==> src/rtl/rx_word_sequencer.sv <==
// Receive-side write sequencer: pairs MAC bytes into 16-bit words and loads them
// into the receive register bank, deferring to CPU reads and flagging overrun.
module rx_word_sequencer #(
    parameter int NWORDS = 8
) (
    input  logic              clk,
    input  logic              rst,
    input  logic              frm_start,
    input  logic              byte_valid,
    input  logic [7:0]        byte_data,
    input  logic              frm_end,
    input  logic              frm_abort,
    input  logic              cpu_busy,
    output logic [7:0]        wr_hi,
    output logic [7:0]        wr_lo,
    output logic [NWORDS-1:0] wr_en,
    output logic              busy,
    output logic              frame_done,
    output logic              overrun,
    output logic [4:0]        words
);
    typedef enum logic [1:0] {
        IDLE  = 2'd0,
        RX_HI = 2'd1,
        RX_LO = 2'd2,
        DRAIN = 2'd3
    } state_t;

    state_t     state_r, state_n, eff_s;
    logic [7:0] hi_r, hi_n, eff_hi_s;
    logic [4:0] idx_r, idx_n;
    logic       pend_v_r, pend_v_n;
    logic [7:0] pend_hi_r, pend_hi_n, pend_lo_r, pend_lo_n;
    logic [4:0] pend_idx_r, pend_idx_n;
    logic [4:0] words_r, words_n;
    logic       overrun_r, overrun_n, done_r, done_n;
    logic       fire_s, new_v_s;
    logic [7:0] new_hi_s, new_lo_s;

    assign fire_s = pend_v_r & ~cpu_busy;

    // Load enable for the pending word, released only while the CPU is off the bank.
    always_comb begin
        wr_en = '0;
        for (int i = 0; i < NWORDS; i++) begin
            wr_en[i] = fire_s && (pend_idx_r == 5'(i));
        end
    end

    // Next-state: abort beats start beats byte/end; a byte is consumed before an end.
    always_comb begin
        eff_s      = state_r;
        eff_hi_s   = hi_r;
        new_v_s    = 1'b0;
        new_hi_s   = 8'h00;
        new_lo_s   = 8'h00;
        state_n    = state_r;
        hi_n       = hi_r;
        idx_n      = idx_r;
        pend_v_n   = pend_v_r & ~fire_s;
        pend_hi_n  = pend_hi_r;
        pend_lo_n  = pend_lo_r;
        pend_idx_n = pend_idx_r;
        words_n    = words_r + {4'd0, fire_s};
        overrun_n  = overrun_r;
        done_n     = 1'b0;
        if (frm_abort) begin
            state_n  = IDLE;
            pend_v_n = 1'b0;
            words_n  = words_r;
        end else if (frm_start) begin
            state_n   = RX_HI;
            idx_n     = 5'd0;
            words_n   = 5'd0;
            overrun_n = 1'b0;
            pend_v_n  = 1'b0;
        end else begin
            if (byte_valid) begin
                case (state_r)
                    RX_HI: begin
                        eff_hi_s = byte_data;
                        eff_s    = RX_LO;
                    end
                    RX_LO: begin
                        new_v_s  = 1'b1;
                        new_hi_s = hi_r;
                        new_lo_s = byte_data;
                        eff_s    = RX_HI;
                    end
                    default: eff_s = state_r;
                endcase
            end else begin
                eff_s = state_r;
            end
            // An odd trailing byte is padded with a zero lower byte.
            if (frm_end && (eff_s == RX_HI || eff_s == RX_LO)) begin
                if (eff_s == RX_LO) begin
                    new_v_s  = 1'b1;
                    new_hi_s = eff_hi_s;
                    new_lo_s = 8'h00;
                end else begin
                    new_v_s = new_v_s;
                end
                eff_s = DRAIN;
            end else begin
                eff_s = eff_s;
            end
            if (new_v_s) begin
                if (idx_r >= 5'(NWORDS) || (pend_v_r && !fire_s)) begin
                    overrun_n = 1'b1;
                end else begin
                    pend_v_n   = 1'b1;
                    pend_hi_n  = new_hi_s;
                    pend_lo_n  = new_lo_s;
                    pend_idx_n = idx_r;
                end
                // Index saturates at NWORDS so long frames keep dropping words.
                if (idx_r < 5'(NWORDS)) begin
                    idx_n = idx_r + 5'd1;
                end else begin
                    idx_n = idx_r;
                end
            end else begin
                idx_n = idx_r;
            end
            hi_n = eff_hi_s;
            // Finish as soon as nothing remains pending so done and !busy coincide.
            if (eff_s == DRAIN && !pend_v_n) begin
                state_n = IDLE;
                done_n  = 1'b1;
            end else begin
                state_n = eff_s;
            end
        end
    end

    // State and pending-slot registers.
    always_ff @(posedge clk) begin
        if (rst) begin
            state_r    <= IDLE;
            hi_r       <= 8'h00;
            idx_r      <= 5'd0;
            pend_v_r   <= 1'b0;
            pend_hi_r  <= 8'h00;
            pend_lo_r  <= 8'h00;
            pend_idx_r <= 5'd0;
            words_r    <= 5'd0;
            overrun_r  <= 1'b0;
            done_r     <= 1'b0;
        end else begin
            state_r    <= state_n;
            hi_r       <= hi_n;
            idx_r      <= idx_n;
            pend_v_r   <= pend_v_n;
            pend_hi_r  <= pend_hi_n;
            pend_lo_r  <= pend_lo_n;
            pend_idx_r <= pend_idx_n;
            words_r    <= words_n;
            overrun_r  <= overrun_n;
            done_r     <= done_n;
        end
    end

    assign wr_hi      = pend_hi_r;
    assign wr_lo      = pend_lo_r;
    assign busy       = (state_r != IDLE);
    assign frame_done = done_r;
    assign overrun    = overrun_r;
    assign words      = words_r;
endmodule

==> config.mk <==
export PLATFORM = ihp-sg13g2
export DESIGN_NAME = rx_word_sequencer
export DESIGN_NICKNAME = d
export VERILOG_FILES = /design/src/rtl/rx_word_sequencer.sv
export SDC_FILE = /design/constraint.sdc
export NUM_CORES = 1
export LEC_CHECK = 0
export BUFFER_PORTS_ARGS = -buffer_cell sg13g2_buf_2
export CORE_UTILIZATION = 50
export CTS_CLUSTER_SIZE = 4
export DETAILED_ROUTE_END_ITERATION = 10
export PLACE_DENSITY_LB_ADDON = 0.05
export SKIP_CTS_REPAIR_TIMING = 1
export SLEW_MARGIN = 10
export SYNTH_ARGS = -nofsm -noshare
export SYNTH_HDL_FRONTEND = slang
export SYNTH_SLANG_ARGS = --single-unit
==> constraint.sdc <==
create_clock -name clk -period 1.7 [get_ports clk]
set_clock_uncertainty 0.2 [all_clocks]
set_input_delay 0.34 -clock clk [delete_from_list [all_inputs] [get_ports clk]]
set_output_delay 0.34 -clock clk [all_outputs]
set_load 0.05 [all_outputs]
Word-level counts from Yosys, hierarchy flattened
Cells that the tools add are included.
{"block": "totals", "register_bits": 44, "in_bits": 15}
{"block": "op_classes", "n_reduce_logical": 27, "n_mux": 37, "addsub": 2, "order_cmp": 2, "eq_ne": 12, "n_bitwise": 7}
{"cell": "$mux W8", "count": 10}
{"cell": "$eq A5 B3 Y1 const B", "count": 4}
{"cell": "$mux W5", "count": 4}
{"cell": "$mux W1", "count": 16}
{"cell": "$mux W2", "count": 6}
{"cell": "$logic_and A1 B1 Y1", "count": 11}
{"cell": "$eq A5 B2 Y1 const B", "count": 2}
{"cell": "$reduce_bool A2 Y1", "count": 4}
{"cell": "$eq A2 B2 Y1 const B", "count": 3}
{"cell": "$reduce_and A3 Y1", "count": 2}
{"cell": "$add A5 B1 Y5", "count": 1}
{"cell": "$add A5 B1 Y5 const B", "count": 1}
{"cell": "$eq A5 B1 Y1 const B", "count": 1}
{"cell": "$ge A5 B4 Y1 const B", "count": 1}
{"cell": "$logic_not A5 Y1", "count": 1}
{"cell": "$lt A5 B4 Y1 const B", "count": 1}
{"cell": "$not A1 Y1", "count": 5}
{"cell": "$eq A2 B1 Y1 const B", "count": 2}
{"cell": "$pmux W2 S2", "count": 1}
{"cell": "$reduce_and A4 Y1", "count": 1}
{"cell": "$reduce_or A4 Y1", "count": 1}
{"cell": "$reduce_or A3 Y1", "count": 1}
{"cell": "$and A1 B1 Y1", "count": 2}
{"cell": "$logic_not A1 Y1", "count": 2}
{"cell": "3 further kinds", "count": 4}

Depth between registers and ports, before layout
Gate-level depths: netlist of run 1.
{"block": "depth", "ltp_word": 18, "depth_mapped": 7}

Least setup slack after synthesis of run 1
Ideal clock, no wire load.
{"block": "synth_timing", "path_kind": "input -> output", "startpoint": "input port cpu_busy", "endpoint": "output port wr_en[0]", "required_ns": 1.160, "n_path_buf": 0, "path_stages": 3, "t_arrival_ns": 1.169, "path_slack_ns": -0.009, "path_cell_list": "nor2b_1 nand3b_1 nor3_1"}
{"block": "synth_via", "elab_chain_len": 3}
{"item": "start, declared", "line_no": "13", "source": "input logic cpu_busy,"}
{"item": "$not A1 Y1", "line_no": "40", "source": "assign fire_s = pend_v_r & ~cpu_busy;"}
{"item": "$and A1 B1 Y1", "line_no": "40"}
{"item": "$logic_and A1 B1 Y1", "line_no": "46", "source": "wr_en[i] = fire_s && (pend_idx_r == 5'(i));"}
{"item": "end, declared", "line_no": "16", "source": "output logic [NWORDS-1:0] wr_en,"}
Every way passes these cells.

Worst setup path in the final report of run 1
{"block": "layout_timing", "startpoint": "register pend_v_r", "endpoint": "output port wr_en[1]"}
{"block": "layout_via", "elab_chain_len": 2}
{"item": "start, declared", "line_no": "32", "source": "logic pend_v_r, pend_v_n;"}
{"item": "start signal, assigned", "line_no": "154", "source": "pend_v_r <= pend_v_n;"}
{"item": "$and A1 B1 Y1", "line_no": "40"}
{"item": "$logic_and A1 B1 Y1", "line_no": "46"}
Every way passes these cells.

==> impl_metrics.ini, run 1 <==
[placement]
dp_hpwl_um = 5850
gp_congestion = 0.491
port_buffers = 46
placed_cells = 346

[routing]
drtPass1Iterations = 4
drt_iter0_markers = 102
wl_um = 7640
vias_per_cell = 5.52
via_count = 1999
wl_per_cell_um = 21.1
ant_nets = 0
drc_errors = 0

[floorplanning]
die_h_um = 125
chipWidth_um = 125
num_rows = 23
initial_utilization_pct = 51.9
boundaryPins = 47
core_area_um2 = 7760
dieArea_um2 = 15600
well_tap_count = 0

[timing]
period_needed_ps = 1580
drv_fanout = 0
fmax_ghz = 0.632
setup_viol = 0
worst_slew_pin_slew_ps = 348
hold_violations = 0
finalSetupTns_ps = 0
period_share_pct = 93.1
worst_slew_margin_rel_pct = 86.1
drv_slew = 0

[synthesis]
syn_area_um2 = 4030
synthCells = 250
ys_seq_elements = 44
synth_cell_types = 29
syn_avg_cell_area_um2 = 16.1
yosys_warnings = 1
seq_area_frac_synth_pct = 53.5

[final_layout]
drive_above_1_share_pct = 17.4
n_fill_cell = 420
finalNonFillerCells = 362
final_cell_mix = 47 x buf_2, 44 x dfrbpq_1, 44 x tiehi, 39 x nand2_1, 28 x nor2_1
layout_commonest_cell = buf_2
area_growth_pct = 23.1
nets = 375
diodes = 0

[worst_setup_path]
crit_path_end_kind = output port
path_delay_family = simple AND/OR/NAND/NOR gates
path_class = flip-flop to output port
critPathMaxStageDelay_ps = 180
cpMaxStageDelayCell = dfrbpq_1
cp_num_buf_inv = 2
start_kind = flip-flop
arrival_ps = 1040
worstPathMaxFanout = 3
crit_chain = nor2b_1, nand3b_1, buf_1, nor2_1, buf_2
required_ps = 1160

[clock_tree]
cts_sinks = 44
cts_buffers = 9
clk_pin_slew_ps = 40
h-tree-depth = 3
cts_max_path_buffers = 2
cts_tree = built
cts_root_buf = buf_4
clk_latency_ps = 230

[power]
p_leak_nw = 192
pwr_density_cell_nw_per_um2 = 388
ir_drop_v = 0.00311
power_mw = 1.93

[global_routing]
grt_pass1_vias = 2077
grt-ovfl-total = 0
antenna_found_initial = 0
grt_max_degree = 9
grt_pass1_wl_um = 12000
grt_usage_pct = 7.02

[run]
max-cap-violations = 0

[min_path]
holdCritPathClass = flip-flop to flip-flop

[outcome]
status = finished, final reports clean
-- metal layers --
metal	wire, µm	track usage, %	up-vias
Metal1	-	-	1083
Metal2	3940	16.7	896
Metal3	3640	12.0	20
Metal4	64	0	0
Metal5	0	0	-
-- sequential cells by signal (all words and copies together), names as in the netlist --
| name | cells |
|---|---|
| frame_done | 1 |
| hi_r | 8 |
| idx_r | 5 |
| overrun | 1 |
| pend_idx_r | 5 |
| pend_v_r | 1 |
| state_r | 2 |
| words | 5 |
| wr_hi | 8 |
| wr_lo | 8 |
-- layout make-up --
type	count	area [µm²]	area share, %
sequential	44	2160	43.5
multi-input combinational	186	1710	34.5
timing repair buffer	68	586	11.8
tie	44	319	6.44
clock buffer	9	131	2.63
inverter	7	38.1	0.768
clock inverter	4	21.8	0.439
-- worst paths after layout --
check / startpoint / endpoint / slack, ps / cells after the start
worst max register to register: idx_r[4] / wr_hi[2] / 300 / 6
worst min-delay path: pend_idx_r[3] / pend_idx_r[3] / 80 / 1
worst min register to register: pend_idx_r[3] / pend_idx_r[3] / 80 / 1
worst max-delay path: pend_v_r / wr_en[1] / 120 / 5
-- cell usage after synthesis --
cell	instances	area, µm²
a21oi_1	27	245
nor2_1	28	203
mux2_1	1	18.1
buf_1	8	58.1
nand2_1	39	283
nand3b_1	5	63.5
nor3_1	15	136
nor2b_1	1	9.07
or2_1	3	27.2
buf_4	2	29.0
a221oi_1	9	131
buf_8	2	47.2
nand3_1	15	136
dfrbpq_1	44	2160
nor2_2	2	21.8
and4_1	2	29.0
inv_1	7	38.1
a21oi_2	1	14.5
nand4_1	1	10.9
nand2b_1	5	45.4
tiehi	1	7.26
and2_1	4	36.3
and3_1	1	12.7
nor4_1	1	10.9
nor3_2	1	16.3
a22oi_1	1	10.8
o21ai_1	20	181
or4_1	1	14.5
a21o_1	3	38.1
-- power by group --
part	total, mW	switching [mW]	internal (mW)
clock	0.437	0.235	0.202
sequential	1.40	0.00244	1.40
combinational	0.0848	0.0608	0.0239
-- kinds of logic after synthesis --
logic type / after synthesis / synth area share (%)
buffers and inverters: 19 / 4.28
and+or+nand+nor: 124 / 26.2
AOI/OAI and AO/OA: 61 / 15.4
muxes: 1 / 0.450
DFF: 44 / 53.5
other: 1 / 0.180
-- stage by stage --
stage / hold slack (ps) / area, µm² / util, % / worst slack [ps]
final: 79.8 / 4960 / 63.9 / 118
after global routing: 82.7 / 4960 / 63.9 / -17.3
after CTS: 82.1 / 4930 / 63.5 / 104
after detailed placement: 68.6 / 4780 / 61.6 / 161
after global placement: 67.1 / 4780 / 61.6 / 183
after floorplan: 54.5 / 4360 / - / 124
-- worst register-to-register path, stage delays in order, from the launching register on --
cell and delay [ps]:
dfrbpq_1 200, nor2_1 180, nand3_1 190, a21o_1 200, buf_2 140, a221oi_1 120, nor3_1 60
Note: power is estimated with default switching activity, not from simulation.
==> inputs of run 2 (changes only) <==
- CELL_PAD_IN_SITES_DETAIL_PLACEMENT: not set -> 1
- CELL_PAD_IN_SITES_GLOBAL_PLACEMENT: not set -> 2
- CORE_UTILIZATION: 50 -> 36
==> run 2 against run 1 <==
Global-route usage down 0.63 points; critical path depth fell by 1; cell count is 0.28% higher; sequential power hardly changed; sequential share of layout area hardly changed; non-clock buffer count up 1; worst setup slack improved by 15 ps; largest cell class unchanged; largest power group unchanged.
==> impl_metrics.ini, run 2 (synthesis gave the netlist of run 1 again) <==
[timing]
drv_slew = 0
holdWs_ps = 83.9
fmax_ghz = 0.638
period_needed_ps = 1570
finalSetupTns_ps = 0
hold_violations = 0
drv_fanout = 0
setup_viol = 0
worst_slew_pin_slew_ps = 245
worst_slew_margin_rel_pct = 90.2
rsz0062_at_grt = false
period_share_pct = 92.2

[worst_setup_path]
required_ps = 1160
arrival_ps = 1030
cp_num_buf_inv = 1
cpMaxStageDelayCell = nand3b_1
crit_chain = nor2b_1, nand3b_1, nor3_2, buf_2
path_class = flip-flop to output port
crit_path_end_kind = output port
critPathMaxStageDelay_ps = 210
start_kind = flip-flop
worstPathMaxFanout = 4
path_delay_family = simple AND/OR/NAND/NOR gates

[final_layout]
area_growth_pct = 23.1
finalNonFillerCells = 363
n_fill_cell = 780
design_area_um2 = 4960
layout_commonest_cell = buf_2
final_cell_mix = 48 x buf_2, 44 x dfrbpq_1, 44 x tiehi, 39 x nand2_1, 28 x nor2_1
drive_above_1_share_pct = 17.4
diodes = 0
seq_area_um2 = 2160
multi_input_area_um2 = 1710
nets = 376

[routing]
ant_nets = 0
drc_errors = 0
vias_per_cell = 5.56
drt_iter0_markers = 65
drtPass1Iterations = 4
via_count = 2020
wl_per_cell_um = 24.5
wl_um = 8900

[clock_tree]
cts_max_path_buffers = 2
cts_root_buf = buf_4
cts_buffers = 9
clk_latency_ps = 230
clk_pin_slew_ps = 50
h-tree-depth = 3
cts_tree = built
cts_sinks = 44

[run]
max-cap-violations = 0

[placement]
dp_hpwl_um = 7040
port_buffers = 46
gp_congestion = 0.470
placed_area_um2 = 4810
placed_cells = 350

[floorplanning]
well_tap_count = 0
num_rows = 27
dieArea_um2 = 19800
die_h_um = 141
core_area_um2 = 10700
chipWidth_um = 141
boundaryPins = 47
initial_utilization_pct = 37.6

[global_routing]
grt_max_degree = 9
grt_usage_pct = 6.39
antenna_found_initial = 0
grt-ovfl-total = 0
grt_pass1_wl_um = 14100
grt_pass1_vias = 2208

[power]
ir_drop_v = 0.00424
p_leak_nw = 342
pwr_density_cell_nw_per_um2 = 392

[outcome]
status = finished, final reports clean

[min_path]
holdCritPathClass = flip-flop to flip-flop
run 2: cell count changes in the layout (fill, tap and decap cells not counted):
cell   previous run  this run
buf_4            10         9
buf_1            20        21
buf_2            47        48
run 2: path summary, 6_finish.rpt:
| path | startpoint | endpoint | slack [ps] | cells past startpoint |
|---|---|---|---|---|
| hold reg to reg | pend_idx_r[3] | pend_idx_r[3] | 80 | 1 |
| setup reg to reg | idx_r[4] | wr_hi[4] | 320 | 6 |
| setup / recovery | pend_v_r | wr_en[0] | 130 | 4 |
| hold / removal | pend_idx_r[3] | pend_idx_r[3] | 80 | 1 |
run 2: through the flow:
| step | utilization, % | worst slack [ps] | total power [mW] |
|---|---|---|---|
| after floorplan | - | 124 | 1.47 |
| after global placement | 44.8 | 162 | 1.51 |
| after detailed placement | 44.8 | 117 | 1.51 |
| after CTS | 46.3 | 109 | 1.96 |
| after global routing | 46.3 | 15.9 | 2.02 |
| final | 46.3 | 133 | 1.95 |
run 2: cell type report:
class                   instances  share of cell area, %
tie cells                      44                   6.44
clock inverters                 4                  0.439
flip-flops and latches         44                   43.4
clock buffers                   9                   2.63
repair buffers                 69                   11.8
inverters                       7                  0.768
multi-input cells             186                   34.4
run 2: where the power goes:
group | internal [mW] | switching, mW
Combinational | 0.0248 | 0.0639
Sequential | 1.40 | 0.00263
Clock | 0.202 | 0.250
run 2: metal layers:
metal	wire length (µm)	track usage (%)	up-vias
Metal1	-	-	1088
Metal4	45	0	0
Metal5	0	0	-
Metal3	4140	10.7	16
Metal2	4720	15.4	916
run 2: worst reg2reg max path, stage by stage, from the launching register on:
cell and delay [ps]:
dfrbpq_1 220, nor2_1 160, nand3_1 170, a21oi_2 130, buf_1 200, nor2_1 70
nor3_1 100
==> inputs of run 3 (changes only) <==
- BUFFER_PORTS_ARGS: -buffer_cell sg13g2_buf_2 -> not set
- CORE_UTILIZATION: 36 -> 40
- DONT_BUFFER_PORTS: not set -> 1
==> run 3 against run 2 <==
The run now ends with fanout limit unresolved; power is 1.4% lower; routed wire length is 3.5% lower; sequential power hardly changed; utilization is 1.2 points higher; non-clock buffer count is 42 lower; global-route usage is 0.25 points higher; maximum frequency is 0.51% higher; clock power is 0.9% lower; first-iteration DRC count is 42% higher; largest power group unchanged.
==> impl_metrics.ini, run 3 (synthesis gave the netlist of run 1 again) <==
[clock_tree]
cts_tree = built
cts_buffers = 9
cts_max_path_buffers = 2
h-tree-depth = 3
cts_sinks = 44
cts_root_buf = buf_4
clk_latency_ps = 230
clk_pin_slew_ps = 50

[worst_setup_path]
start_kind = flip-flop
crit_chain = nor2b_1, nand3_1, nor3_2, buf_2
r2r-end = pend_idx_r[2]
reg2reg_slack_ps = 180
worstPathMaxFanout = 4
cpMaxStageDelayCell = nand3_1
path_class = flip-flop to output port
crit_path_end = wr_en[4]
path_delay_family = simple AND/OR/NAND/NOR gates
critPathMaxStageDelay_ps = 210
reg2reg_depth = 7
cp_num_buf_inv = 1
crit_path_end_kind = output port
required_ps = 1160
crit_start = pend_v_r
r2r-start = state_r[1]
arrival_ps = 1020
cp.depth = 4

[floorplanning]
initial_utilization_pct = 41.1
num_rows = 26
core_area_um2 = 9810
chipWidth_um = 135
boundaryPins = 47
well_tap_count = 0
dieArea_um2 = 18300
die_h_um = 135

[timing]
fmax_ghz = 0.641
drv_slew = 0
hold_violations = 0
setup_ws_ps = 141
finalSetupTns_ps = 0
rsz0062_at_grt = false
drv_fanout = 2
worst_slew_margin_rel_pct = 87.3
setup_viol = 0
worst_slew_pin_slew_ps = 318
period_share_pct = 91.7
period_needed_ps = 1560

[final_layout]
n_fill_cell = 692
final_cell_mix = 44 x dfrbpq_1, 44 x tiehi, 39 x nand2_1, 28 x nor2_1, 27 x a21oi_1
design_area_um2 = 4660
multi_input_area_um2 = 1710
nets = 334
seq_area_um2 = 2160
finalNonFillerCells = 321
drive_above_1_share_pct = 8.10
area_growth_pct = 15.5
diodes = 0

[placement]
dpl_worst_slack_ps = 125
dp_hpwl_um = 6370
gp_congestion = 0.467
port_buffers = 0
placed_area_um2 = 4420
placed_cells = 303

[routing]
via_count = 1851
vias_per_cell = 5.77
ant_nets = 0
drtPass1Iterations = 4
drc_errors = 0
wl_um = 8590
drt_iter0_markers = 92
wl_per_cell_um = 26.8

[outcome]
violations = fanout limit
status = complete, but fails checks

[global_routing]
grt_pass1_vias = 1988
grt_max_degree = 34
antenna_found_initial = 0
grt-ovfl-total = 0
grt_usage_pct = 6.63
grt_pass1_wl_um = 13200

[power]
pwr_density_cell_nw_per_um2 = 412
power_mw = 1.92
ir_drop_v = 0.0142
p_leak_nw = 307

[run]
max-cap-violations = 0

[min_path]
holdCritPathClass = primary input to flip-flop
## run 3: cell count changes in the layout (fill, tap and decap cells not counted), sizes merged
| cell | delta |
|---|---|
| buf | -47 |
| dlygate4sd3 | +5 |
## run 3: worst min path at each step
stage             startpoint             to  slack, ps  cells past startpoint
6_report           frm_abort       idx_r[0]         20                      2
5_1_grt         byte_data[0]        hi_r[0]          4                      2
4_1_cts                  rst       idx_r[2]        -40                      1
3_5_place_dp   pend_idx_r[3]  pend_idx_r[3]         70                      1
3_3_place_gp   pend_idx_r[3]  pend_idx_r[3]         70                      1
2_1_floorplan  pend_idx_r[3]  pend_idx_r[3]         50                      1
## run 3: layout make-up
class | count | share of cell area, %
multi-input combinational | 186 | 36.7
timing repair buffer | 27 | 6.04
clock buffer | 9 | 2.81
tie | 44 | 6.86
clock inverter | 4 | 0.468
inverter | 7 | 0.818
sequential | 44 | 46.3
## run 3: where the power goes
| group | switching, mW | internal, mW |
|---|---|---|
| Sequential | 0.00611 | 1.40 |
| Clock | 0.246 | 0.202 |
| Combinational | 0.0440 | 0.0182 |
## run 3: per-stage QoR
step,util [%],hold WS (ps)
final,47.4,15.3
after global routing,47.4,3.51
after floorplan,-,54.5
after detailed placement,45.1,68.6
after CTS,46.6,-38.4
after global placement,45.1,66.0
## run 3: routing by layer
layer	global-route usage (%)	wire, µm	vias to the layer above	share of wire [%]
Metal5	0	0	-	0
Metal4	0	49	0	0.57
Metal3	11.2	4050	11	47
Metal2	15.8	4480	834	52
Metal1	-	-	1006	-
